--- src/rtl/led_pattern_pkg.sv ---
// ============================================================================
// Module      : led_pattern_pkg
// Description : Frame geometry, lock signature, state and segment encodings
//               for the 8-LED blinky frame tracker.
// Revision    : 1.0 - initial release
// ============================================================================
`default_nettype none

package led_pattern_pkg;

    localparam int         FRAME_LEN        = 106;
    localparam logic [6:0] LAST_STEP        = 7'd105;
    localparam logic [6:0] LOCK_STEP        = 7'd2;

    localparam logic [6:0] SEG_FILL_START   = 7'd1;
    localparam logic [6:0] SEG_DRAIN_START  = 7'd9;
    localparam logic [6:0] SEG_WALKDN_START = 7'd18;
    localparam logic [6:0] SEG_WALKUP_START = 7'd26;
    localparam logic [6:0] SEG_GAP_START    = 7'd34;
    localparam logic [6:0] SEG_STROBE_START = 7'd35;
    localparam logic [6:0] SEG_NIBBLE_START = 7'd56;
    localparam logic [6:0] SEG_FINAL_START  = 7'd73;

    localparam logic [7:0] SIG0 = 8'h00;
    localparam logic [7:0] SIG1 = 8'h80;
    localparam logic [7:0] SIG2 = 8'hC0;

    typedef enum logic [0:0] {
        ST_HUNT   = 1'b0,
        ST_LOCKED = 1'b1
    } state_t;

    localparam logic [2:0] SEG_IDLE   = 3'd0;
    localparam logic [2:0] SEG_FILL   = 3'd1;
    localparam logic [2:0] SEG_DRAIN  = 3'd2;
    localparam logic [2:0] SEG_WALKDN = 3'd3;
    localparam logic [2:0] SEG_WALKUP = 3'd4;
    localparam logic [2:0] SEG_STROBE = 3'd5;
    localparam logic [2:0] SEG_NIBBLE = 3'd6;
    localparam logic [2:0] SEG_FINAL  = 3'd7;

    function automatic logic is_onehot(input logic [7:0] v);
        return (v != 8'h00) && ((v & (v - 8'h01)) == 8'h00);
    endfunction

    // LED numbering runs MSB-first: 8'h80 is position 0, 8'h01 is position 7.
    function automatic logic [2:0] onehot_pos(input logic [7:0] v);
        logic [2:0] pos;
        pos = 3'd0;
        for (int i = 0; i < 8; i++) begin
            if (v[i]) pos = 3'(7 - i);
        end
        return pos;
    endfunction

endpackage

`default_nettype wire

--- src/rtl/led_pattern_expect.sv ---
// ============================================================================
// Module      : led_pattern_expect
// Description : Combinational lookup of the expected LED pattern and segment
//               for a frame step; even final-segment steps accept any one-hot.
// Revision    : 1.0 - initial release
// ============================================================================
`default_nettype none

module led_pattern_expect
    import led_pattern_pkg::*;
(
    input  logic [6:0] step,
    output logic [7:0] exp,
    output logic       any_onehot,
    output logic [2:0] seg
);

    always_comb begin
        exp        = 8'h00;
        any_onehot = 1'b0;
        seg        = SEG_IDLE;
        if (step < SEG_FILL_START) begin
            exp = 8'h00;
        end else if (step < SEG_DRAIN_START) begin
            seg = SEG_FILL;
            exp = 8'hFF << (7'd8 - step);
        end else if (step < SEG_WALKDN_START) begin
            seg = SEG_DRAIN;
            exp = 8'hFF << (step - SEG_DRAIN_START);
        end else if (step < SEG_WALKUP_START) begin
            seg = SEG_WALKDN;
            exp = 8'h80 >> (step - SEG_WALKDN_START);
        end else if (step < SEG_GAP_START) begin
            seg = SEG_WALKUP;
            exp = 8'h01 << (step - SEG_WALKUP_START);
        end else if (step < SEG_STROBE_START) begin
            // single blank step between walk-up and strobe is reported as idle
            seg = SEG_IDLE;
            exp = 8'h00;
        end else if (step < SEG_NIBBLE_START) begin
            seg = SEG_STROBE;
            exp = step[0] ? 8'h00 : 8'hFF;
        end else if (step < SEG_FINAL_START) begin
            seg = SEG_NIBBLE;
            exp = step[0] ? 8'hF0 : 8'h0F;
        end else if (step <= LAST_STEP) begin
            seg        = SEG_FINAL;
            exp        = 8'h00;
            any_onehot = ~step[0];
        end
    end

endmodule

`default_nettype wire

--- src/rtl/led_pattern_tracker.sv ---
// ============================================================================
// Module      : led_pattern_tracker
// Description : Locks onto the 106-step LED frame and reports step, segment,
//               mismatches, frame completion and a saturating error count.
//               Define LEDTRK_FINALPOS_EN to capture the final-segment LED.
// Revision    : 1.0 - initial release
// ============================================================================
`default_nettype none

module led_pattern_tracker
    import led_pattern_pkg::*;
#(
    parameter int MISS_LIMIT = 3,
    parameter int ERR_W      = 8
) (
    input  logic             clk25,
    input  logic             rst,
    input  logic             sample_en,
    input  logic [7:0]       led_in,
    output logic             locked,
    output logic [6:0]       step,
    output logic [2:0]       seg_id,
    output logic             mismatch,
    output logic             frame_done,
    output logic [ERR_W-1:0] err_cnt,
    output logic [2:0]       final_pos
);

    localparam int c_MISS_W = $clog2(MISS_LIMIT + 1);

    state_t              r_state;
    state_t              w_state_nx;
    logic [1:0][7:0]     r_hist;
    logic [6:0]          r_step;
    logic [2:0]          r_seg;
    logic [c_MISS_W-1:0] r_miss;
    logic [ERR_W-1:0]    r_err;
    logic                r_mismatch;
    logic                r_frame_done;

    logic [6:0]          w_step_nx;
    logic [7:0]          w_exp;
    logic                w_any_oh;
    logic [2:0]          w_seg;
    logic                w_match;
    logic                w_sig_seen;
    logic [c_MISS_W-1:0] w_miss_nx;
    logic                w_miss_limit;
    logic                w_hunt_smp;
    logic                w_lock_smp;
    logic                w_acquire;
    logic                w_drop;

    assign w_step_nx = (r_step == LAST_STEP) ? 7'd0 : r_step + 7'd1;

    led_pattern_expect u_expect (
        .step       (w_step_nx),
        .exp        (w_exp),
        .any_onehot (w_any_oh),
        .seg        (w_seg)
    );

    assign w_match      = w_any_oh ? is_onehot(led_in) : (led_in == w_exp);
    assign w_sig_seen   = (r_hist[1] == SIG0) && (r_hist[0] == SIG1) && (led_in == SIG2);
    assign w_miss_nx    = r_miss + c_MISS_W'(1);
    assign w_miss_limit = !w_match && (w_miss_nx == c_MISS_W'(MISS_LIMIT));

    always_ff @(posedge clk25) begin
        if (rst) r_state <= ST_HUNT;
        else     r_state <= w_state_nx;
    end

    always_comb begin
        w_state_nx = r_state;
        if (sample_en) begin
            case (r_state)
                ST_HUNT:   if (w_sig_seen)   w_state_nx = ST_LOCKED;
                ST_LOCKED: if (w_miss_limit) w_state_nx = ST_HUNT;
                default:                     w_state_nx = ST_HUNT;
            endcase
        end
    end

    always_comb begin
        w_hunt_smp = sample_en && (r_state == ST_HUNT);
        w_lock_smp = sample_en && (r_state == ST_LOCKED);
        w_acquire  = w_hunt_smp && w_sig_seen;
        w_drop     = w_lock_smp && w_miss_limit;
    end

    always_ff @(posedge clk25) begin
        if (rst) begin
            r_hist       <= '0;
            r_step       <= 7'd0;
            r_seg        <= SEG_IDLE;
            r_miss       <= '0;
            r_err        <= '0;
            r_mismatch   <= 1'b0;
            r_frame_done <= 1'b0;
        end else begin
            r_mismatch   <= 1'b0;
            r_frame_done <= 1'b0;
            if (w_hunt_smp) begin
                r_hist <= {r_hist[0], led_in};
                if (w_acquire) begin
                    r_step <= LOCK_STEP;
                    r_seg  <= SEG_FILL;
                    r_miss <= '0;
                end
            end
            if (w_lock_smp) begin
                // the step keeps advancing through errors; realignment only via HUNT
                r_step       <= w_step_nx;
                r_seg        <= w_drop ? SEG_IDLE : w_seg;
                r_frame_done <= (w_step_nx == 7'd0);
                if (!w_match) begin
                    r_mismatch <= 1'b1;
                    if (r_err != {ERR_W{1'b1}}) r_err <= r_err + ERR_W'(1);
                    r_miss <= w_drop ? '0 : w_miss_nx;
                end else begin
                    r_miss <= '0;
                end
                if (w_drop) r_hist <= '0;
            end
        end
    end

    assign locked     = (r_state == ST_LOCKED);
    assign step       = r_step;
    assign seg_id     = r_seg;
    assign mismatch   = r_mismatch;
    assign frame_done = r_frame_done;
    assign err_cnt    = r_err;

`ifdef LEDTRK_FINALPOS_EN
    logic [2:0] r_final_pos;

    always_ff @(posedge clk25) begin
        if (rst) begin
            r_final_pos <= 3'd0;
        end else if (w_lock_smp && w_match && w_any_oh) begin
            r_final_pos <= onehot_pos(led_in);
        end
    end

    assign final_pos = r_final_pos;
`else
    assign final_pos = 3'd0;
`endif

endmodule

`default_nettype wire

--- config.mk ---
export PLATFORM = ihp-sg13g2
export DESIGN_NAME = led_pattern_tracker
export DESIGN_NICKNAME = d
export VERILOG_FILES = /design/src/rtl/led_pattern_pkg.sv /design/src/rtl/led_pattern_expect.sv /design/src/rtl/led_pattern_tracker.sv
export SDC_FILE = /design/constraint.sdc
export NUM_CORES = 1
export LEC_CHECK = 0
export ABC_CLOCK_PERIOD_IN_PS = 7400
export BUFFER_PORTS_ARGS = -buffer_cell sg13g2_buf_2
export CORE_AREA = 24 24 91 160
export DETAILED_ROUTE_END_ITERATION = 16
export DIE_AREA = 0 0 115 184
export PLACE_DENSITY = 0.9
export SLEW_MARGIN = 10
export SYNTH_ARGS = -nofsm -noshare
export SYNTH_HDL_FRONTEND = slang
export SYNTH_HIERARCHICAL = 1
export SYNTH_SLANG_ARGS = --single-unit
--- constraint.sdc ---
create_clock -name clk25 -period 7.4 [get_ports clk25]
set_clock_uncertainty 0.1 [all_clocks]
set_input_delay 0 -clock clk25 [delete_from_list [all_inputs] [get_ports clk25]]
set_output_delay 0 -clock clk25 [all_outputs]
set_load 0.05 [all_outputs]
==> results of run 1 <==
metal layers:
metal,vias up,routed length [um],track usage [%]
Metal4,2,1310,0.644
Metal2,1395,6390,23.2
Metal1,1567,-,-
Metal3,243,3920,9.04
Metal5,-,6,0
stage by stage:
step	total power, mW	std cells	area, sq um	hold slack [ps]	utilization (%)
after CTS	0.411	490	6310	1.06	71.5
after detailed placement	0.316	472	6050	138	68.5
after floorplan	0.310	439	5890	91.5	-
after global routing	0.421	490	6310	0.676	71.5
after global placement	0.315	472	6050	130	68.5
final	0.410	490	6310	8.74	71.5
kinds of logic after synthesis:
kind of cell	Yosys count	synth area share, %
other	2	0.259
and+or+nand+nor	197	33.1
xor gates and xnor gates	14	3.63
muxes	19	6.16
buffers and inverters	49	8.20
AOI/OAI and AO/OA	79	14.5
DFF	39	34.1
cell type report:
cell class,count,area [sq um],area share [%]
clock inverters,1,5.44,0.0862
flip-flops and latches,39,1910,30.3
inverters,19,103,1.64
tie cells,42,305,4.83
multi-input cells,309,3210,50.9
clock buffers,9,131,2.07
repair buffers,71,644,10.2
worst min-delay path, cell delays in order:
cell and delay (ps):
buf_2 90, inv_1 60, o21ai_1 70, and2_1 80
cells in the mapped netlist (all sizes together):
library cell   n  area, sq um
nand3b         8          102
nand2         23          167
a21o          15          192
dfrbpq        39         1910
nor4          12          152
and3           4         50.8
or2            6         54.4
xor2          10          145
tielo          1         7.26
nor3          15          143
buf           30          356
nand3         27          245
xnor2          4         58.1
or4            1         14.5
mux2          19          345
o21ai         34          308
nor2b         17          158
inv           19          103
or3            6         76.2
and2          23          209
a22oi          7         75.9
tiehi          1         7.26
a221oi         4         58.1
nand4         10          109
and4           4         58.1
nand2b         9         81.6
nor2          32          232
a21oi         19          178
report_power, final:
group | total, mW | internal, mW | switching, mW
Combinational | 0.0258 | 0.0114 | 0.0143
Clock | 0.0933 | 0.0450 | 0.0482
Sequential | 0.291 | 0.289 | 0.00176
Total | 0.410 | 0.345 | 0.0643
layout by cell type, fill, tap and decap left out, drive strengths merged, types with 12 or more instances in the layout:
| master | netlist | final |
|---|---|---|
| a21o | 15 | 15 |
| a21oi | 19 | 19 |
| and2 | 23 | 23 |
| buf | 30 | 72 |
| dfrbpq | 39 | 39 |
| inv | 19 | 20 |
| mux2 | 19 | 19 |
| nand2 | 23 | 23 |
| nand3 | 27 | 27 |
| nor2 | 32 | 32 |
| nor2b | 17 | 17 |
| nor3 | 15 | 15 |
| nor4 | 12 | 12 |
| o21ai | 34 | 34 |
| tiehi | 1 | 39 |
sequential cells by signal, indices dropped and copies added (netlist names):
name / count
frame_done: 1
seg_id: 3
r_hist: 16
locked: 1
mismatch: 1
step: 7
err_cnt: 8
r_miss: 2
path summary, 6_finish.rpt:
kind                     startpoint                endpoint  slack [ps]  depth (start not counted)
min                       led_in[5]    r_hist[5]$_SDFF_PP0_           9                          4
min reg2reg  seg_id[0]$_SDFFE_PP0P_  seg_id[0]$_SDFFE_PP0P_         220                          2
max reg2reg    step[0]$_SDFFE_PP0P_   r_hist[12]$_SDFF_PP0_        4120                         15
max            step[0]$_SDFFE_PP0P_   r_hist[12]$_SDFF_PP0_        4120                         15
==> results.json, run 1 <==
{
  "status": "finished clean",
  "cts.reportedPaths.clkPinSlew_ps": 50,
  "postCtsHoldBufs": 8,
  "grt_antenna_before_repair": 0,
  "clock_tree_from_tritoncts": "built",
  "layout_setup_ws_ps": 4120,
  "final_layout_size_suffix_gt1_share_pct": 9.39,
  "avgSynthCellArea_sq_um": 14.0,
  "gr-usage-all-layers_pct": 7.83,
  "die_width_um": 115,
  "core-area_sq_um": 8830,
  "power_per_cell_area_nw_per_um2": 64.9,
  "die_height_um": 184,
  "synth.distinct_cells": 37,
  "initial_utilization_pct": 63.4,
  "final.setup.tns_ps": 0,
  "nets": 502,
  "p_leak_nw": 187,
  "worstPathCellList": "and4_1, xor2_1, buf_1, buf_1, or2_1, a22oi_1, o21ai_1, or3_1, xor2_1, nor4_2, nand4_1, and3_1, a21oi_2, buf_1, and2_1",
  "preCtsSetupSlack_ps": 4190,
  "cp_delay_by_family_top": "simple AND/OR/NAND/NOR gates",
  "cts_resized": 0,
  "post_cts.repair.setup_buffers": 0,
  "globalplace.congestion": 0.471,
  "slew_margin_rel_pct": 80.4,
  "tapcell.inserted": 0,
  "hold_viol_final": 0,
  "placement_rows": 35,
  "wire_per_inst_um": 23.7,
  "cts.root.buffer_cell": "buf_4",
  "area_growth_syn_to_layout_pct": 12.8,
  "boundaryPins": 35,
  "wirelength_um": 11600,
  "worstSkewPairLatency_ps": 230,
  "synthesis.instances": 399,
  "critPathBufInv": 3,
  "numPortBuffers": 31,
  "path_class": "flop to flop",
  "yosys_warnings": 4,
  "grt.overflow.total": 0,
  "final_period_minus_worst_setup_slack_ps": 3280,
  "hold_class": "primary input to flop",
  "dp.final_hpwl_um": 9060,
  "timing.critical_path.from_type": "flop",
  "tritoncts.num_buffers": 9,
  "vias": 3207,
  "critPathArrivalTime_ps": 3290,
  "number_of_global_route_vias_before_repair": 2838,
  "fin_crit_sh_pct": 44.3,
  "endpoint_type_of_the_worst_setup_path": "flop",
  "crit_required_ps": 7410,
  "ir_worst_vdd_mv": 1.02,
  "cpMostUsedCell": "buf_1",
  "yosysSeqAreaShare_pct": 34.1,
  "critPathMaxFanout": 8,
  "achievable-frequency_mhz": 305,
  "design.die.area_sq_um": 21200,
  "slowest_stage": "nand4_1",
  "drv_fanout": 0,
  "timing.final.setup_violations": 0,
  "grt_setup_unrepaired": "no",
  "num_antenna_cells": 0,
  "drt-pass1-iter-count": 5,
  "syn-cell-area_sq_um": 5600,
  "deepest_clock_path_buffer_count": 2,
  "cts-htree-levels": 3,
  "synth_seq_cells": 39,
  "timing.final.max_slew_violations": 0,
  "n_fill_cell": 433,
  "num_clock_sinks": 39,
  "drc": 0,
  "grt_max_degree": 9,
  "antenna_violating_nets_post_route": 0,
  "grt_first_pass_wirelength_um": 18300,
  "max_cap_violations": 0,
  "drtIter0Drc": 271,
  "cp_slowest_stage_delay_ps": 320,
  "vias_per_cell": 6.54,
  "slew_worst_pin_ps": 493
}
Note: power is estimated with default switching activity, not from simulation.
==> run 2, diff against run 1 <==
ABC_CLOCK_PERIOD_IN_PS = 3200   (was 7400)
CORE_AREA = 24 24 94 165   (was 24 24 91 160)
DIE_AREA = 0 0 118 189   (was 0 0 115 184)
PLACE_DENSITY = 0.84   (was 0.9)
clock period = 3.2 ns   (was 7.4 ns; I/O delays follow)
==> run 2 against run 1 <==
Compared with the run above:
- via count down 0.28%
- non-clock buffer count grew 4
- combinational power up 130%
- clock-buffer cell count is the same
- global-route usage down 0.36 points
- total power rose by 130%
- critical endpoint is now r_hist[2]$_SDFF_PP0_
- largest power group unchanged
- highest routed layer unchanged
==> results.json, run 2 (synthesis results as in run 1) <==
{
  "fin_crit_sh_pct": 92.2,
  "critPathMaxFanout": 8,
  "grt_max_degree": 9,
  "reg2reg_setup_slack_ps": 250,
  "grt_setup_unrepaired": "no",
  "ir_worst_vdd_mv": 1.50,
  "initial_utilization_pct": 59.1,
  "grt_first_pass_wirelength_um": 18600,
  "nets": 506,
  "placement_rows": 36,
  "tapcell.inserted": 0,
  "post_cts.repair.setup_buffers": 0,
  "wire_per_inst_um": 23.9,
  "cts-htree-levels": 3,
  "crit_required_ps": 3210,
  "achievable-frequency_mhz": 339,
  "drv_fanout": 0,
  "hold_class": "primary input to flop",
  "slew_margin_rel_pct": 81.9,
  "die_height_um": 189,
  "globalplace.congestion": 0.493,
  "number_of_global_route_vias_before_repair": 2903,
  "status": "finished clean",
  "final_period_minus_worst_setup_slack_ps": 2950,
  "slew_worst_pin_ps": 453,
  "timing.critical_path.to": "r_hist[2]$_SDFF_PP0_",
  "fin_cells": 494,
  "num_clock_sinks": 39,
  "layout.cells.most_common_list": "dfrbpq_1, tiehi, o21ai_1",
  "hold_viol_final": 0,
  "dp.final_hpwl_um": 9170,
  "vias_per_cell": 6.47,
  "r2r_worst_path_depth": 16,
  "path_class": "flop to flop",
  "num_antenna_cells": 0,
  "worstReg2RegStart": "step[2]$_SDFFE_PP0P_",
  "p_leak_nw": 223,
  "grt_antenna_before_repair": 0,
  "cts.reportedPaths.clkPinSlew_ps": 50,
  "final.setup.tns_ps": 0,
  "design_area_sq_um": 6350,
  "timing.final.setup_violations": 0,
  "gr-usage-all-layers_pct": 7.47,
  "core-area_sq_um": 9470,
  "max_cap_violations": 0,
  "power_per_cell_area_nw_per_um2": 149,
  "clock_tree_from_tritoncts": "built",
  "antenna_violating_nets_post_route": 0,
  "largest_register": "r_hist",
  "vias": 3198,
  "drtIter0Drc": 289,
  "area_growth_syn_to_layout_pct": 13.5,
  "tritoncts.num_buffers": 9,
  "preCtsSetupSlack_ps": 336,
  "grt.overflow.total": 0,
  "timing.final.max_slew_violations": 0,
  "worst_setup_path_startpoint": "step[2]$_SDFFE_PP0P_",
  "wirelength_um": 11800,
  "inst_count_dp": 475,
  "layout_setup_ws_ps": 250,
  "timing.rr.end": "r_hist[2]$_SDFF_PP0_",
  "worstSkewPairLatency_ps": 240,
  "drt-pass1-iter-count": 5,
  "design.die.area_sq_um": 22300,
  "hold-worst-slack_ps": 85.3,
  "die_width_um": 118,
  "cts.root.buffer_cell": "buf_4",
  "numPortBuffers": 31,
  "endpoint_type_of_the_worst_setup_path": "flop",
  "timing.critical_path.from_type": "flop",
  "largest_register_ffs": 16,
  "deepest_clock_path_buffer_count": 2,
  "final_layout_size_suffix_gt1_share_pct": 9.72,
  "placed_area_sq_um": 6070,
  "boundaryPins": 35,
  "critPathArrivalTime_ps": 2960,
  "drc": 0
}
run 2: changes by cell type in the layout (fill, tap and decap cells not counted):
cell and change:
buf_2 +2, dlygate4sd3_1 +1, buf_1 +1
run 2: worst max-delay path, cell delays in order (launching register included):
cell,delay (ps)
dfrbpq_1,250
and4_1,260
nand3_1,120
xor2_1,120
nor2_1,240
buf_1,200
nand2b_1,120
o21ai_1,140
or3_1,180
xor2_1,110
nor4_2,160
nand4_1,170
and3_1,150
a21oi_2,120
buf_2,150
buf_1,130
and2_1,120
run 2: layout make-up:
type                    instances  area (sq um)
tie cells                      42           305
inverters                      19           103
repair buffers                 75           686
fillers                       498          3120
clock inverters                 1          5.44
clock buffers                   9           131
flip-flops and latches         39          1910
multi-input cells             309          3210
run 2: power by group:
group | internal [mW] | switching [mW] | total [mW]
logic | 0.0273 | 0.0326 | 0.0600
clock network | 0.104 | 0.112 | 0.216
registers | 0.668 | 0.00363 | 0.672
run 2: stage by stage:
step / utilization, % / power [mW]
detailed placement: 64.1 / 0.731
global route: 67.1 / 0.982
global placement: 64.1 / 0.729
finish: 67.1 / 0.948
CTS: 67.1 / 0.957
floorplan: - / 0.717
run 2: metal layers:
layer | global-route usage (%) | up-vias | routed length [um]
Metal5 | 0 | - | 5
Metal4 | 0.939 | 4 | 1370
Metal3 | 8.17 | 233 | 3910
Metal2 | 22.6 | 1388 | 6500
Metal1 | - | 1573 | -
run 2: worst min path at each step:
stage,from,endpoint,slack [ps],cells after the start
after floorplan,led_in[4],r_hist[4]$_SDFF_PP0_,90,3
after global placement,rst,err_cnt[5]$_SDFFE_PP0P_,150,4
after detailed placement,rst,err_cnt[5]$_SDFFE_PP0P_,160,4
after CTS,sample_en,seg_id[0]$_SDFFE_PP0P_,60,4
after global routing,sample_en,err_cnt[1]$_SDFFE_PP0P_,60,4
final,sample_en,seg_id[0]$_SDFFE_PP0P_,90,4
run 2: what timing repair did:
action | 4_1_cts | 5_1_grt
gates resized for setup | 0 | 1
endpoints found under the setup margin | 0 | 1
hold endpoints to repair | 11 | 0
hold buffers | 9 | 0
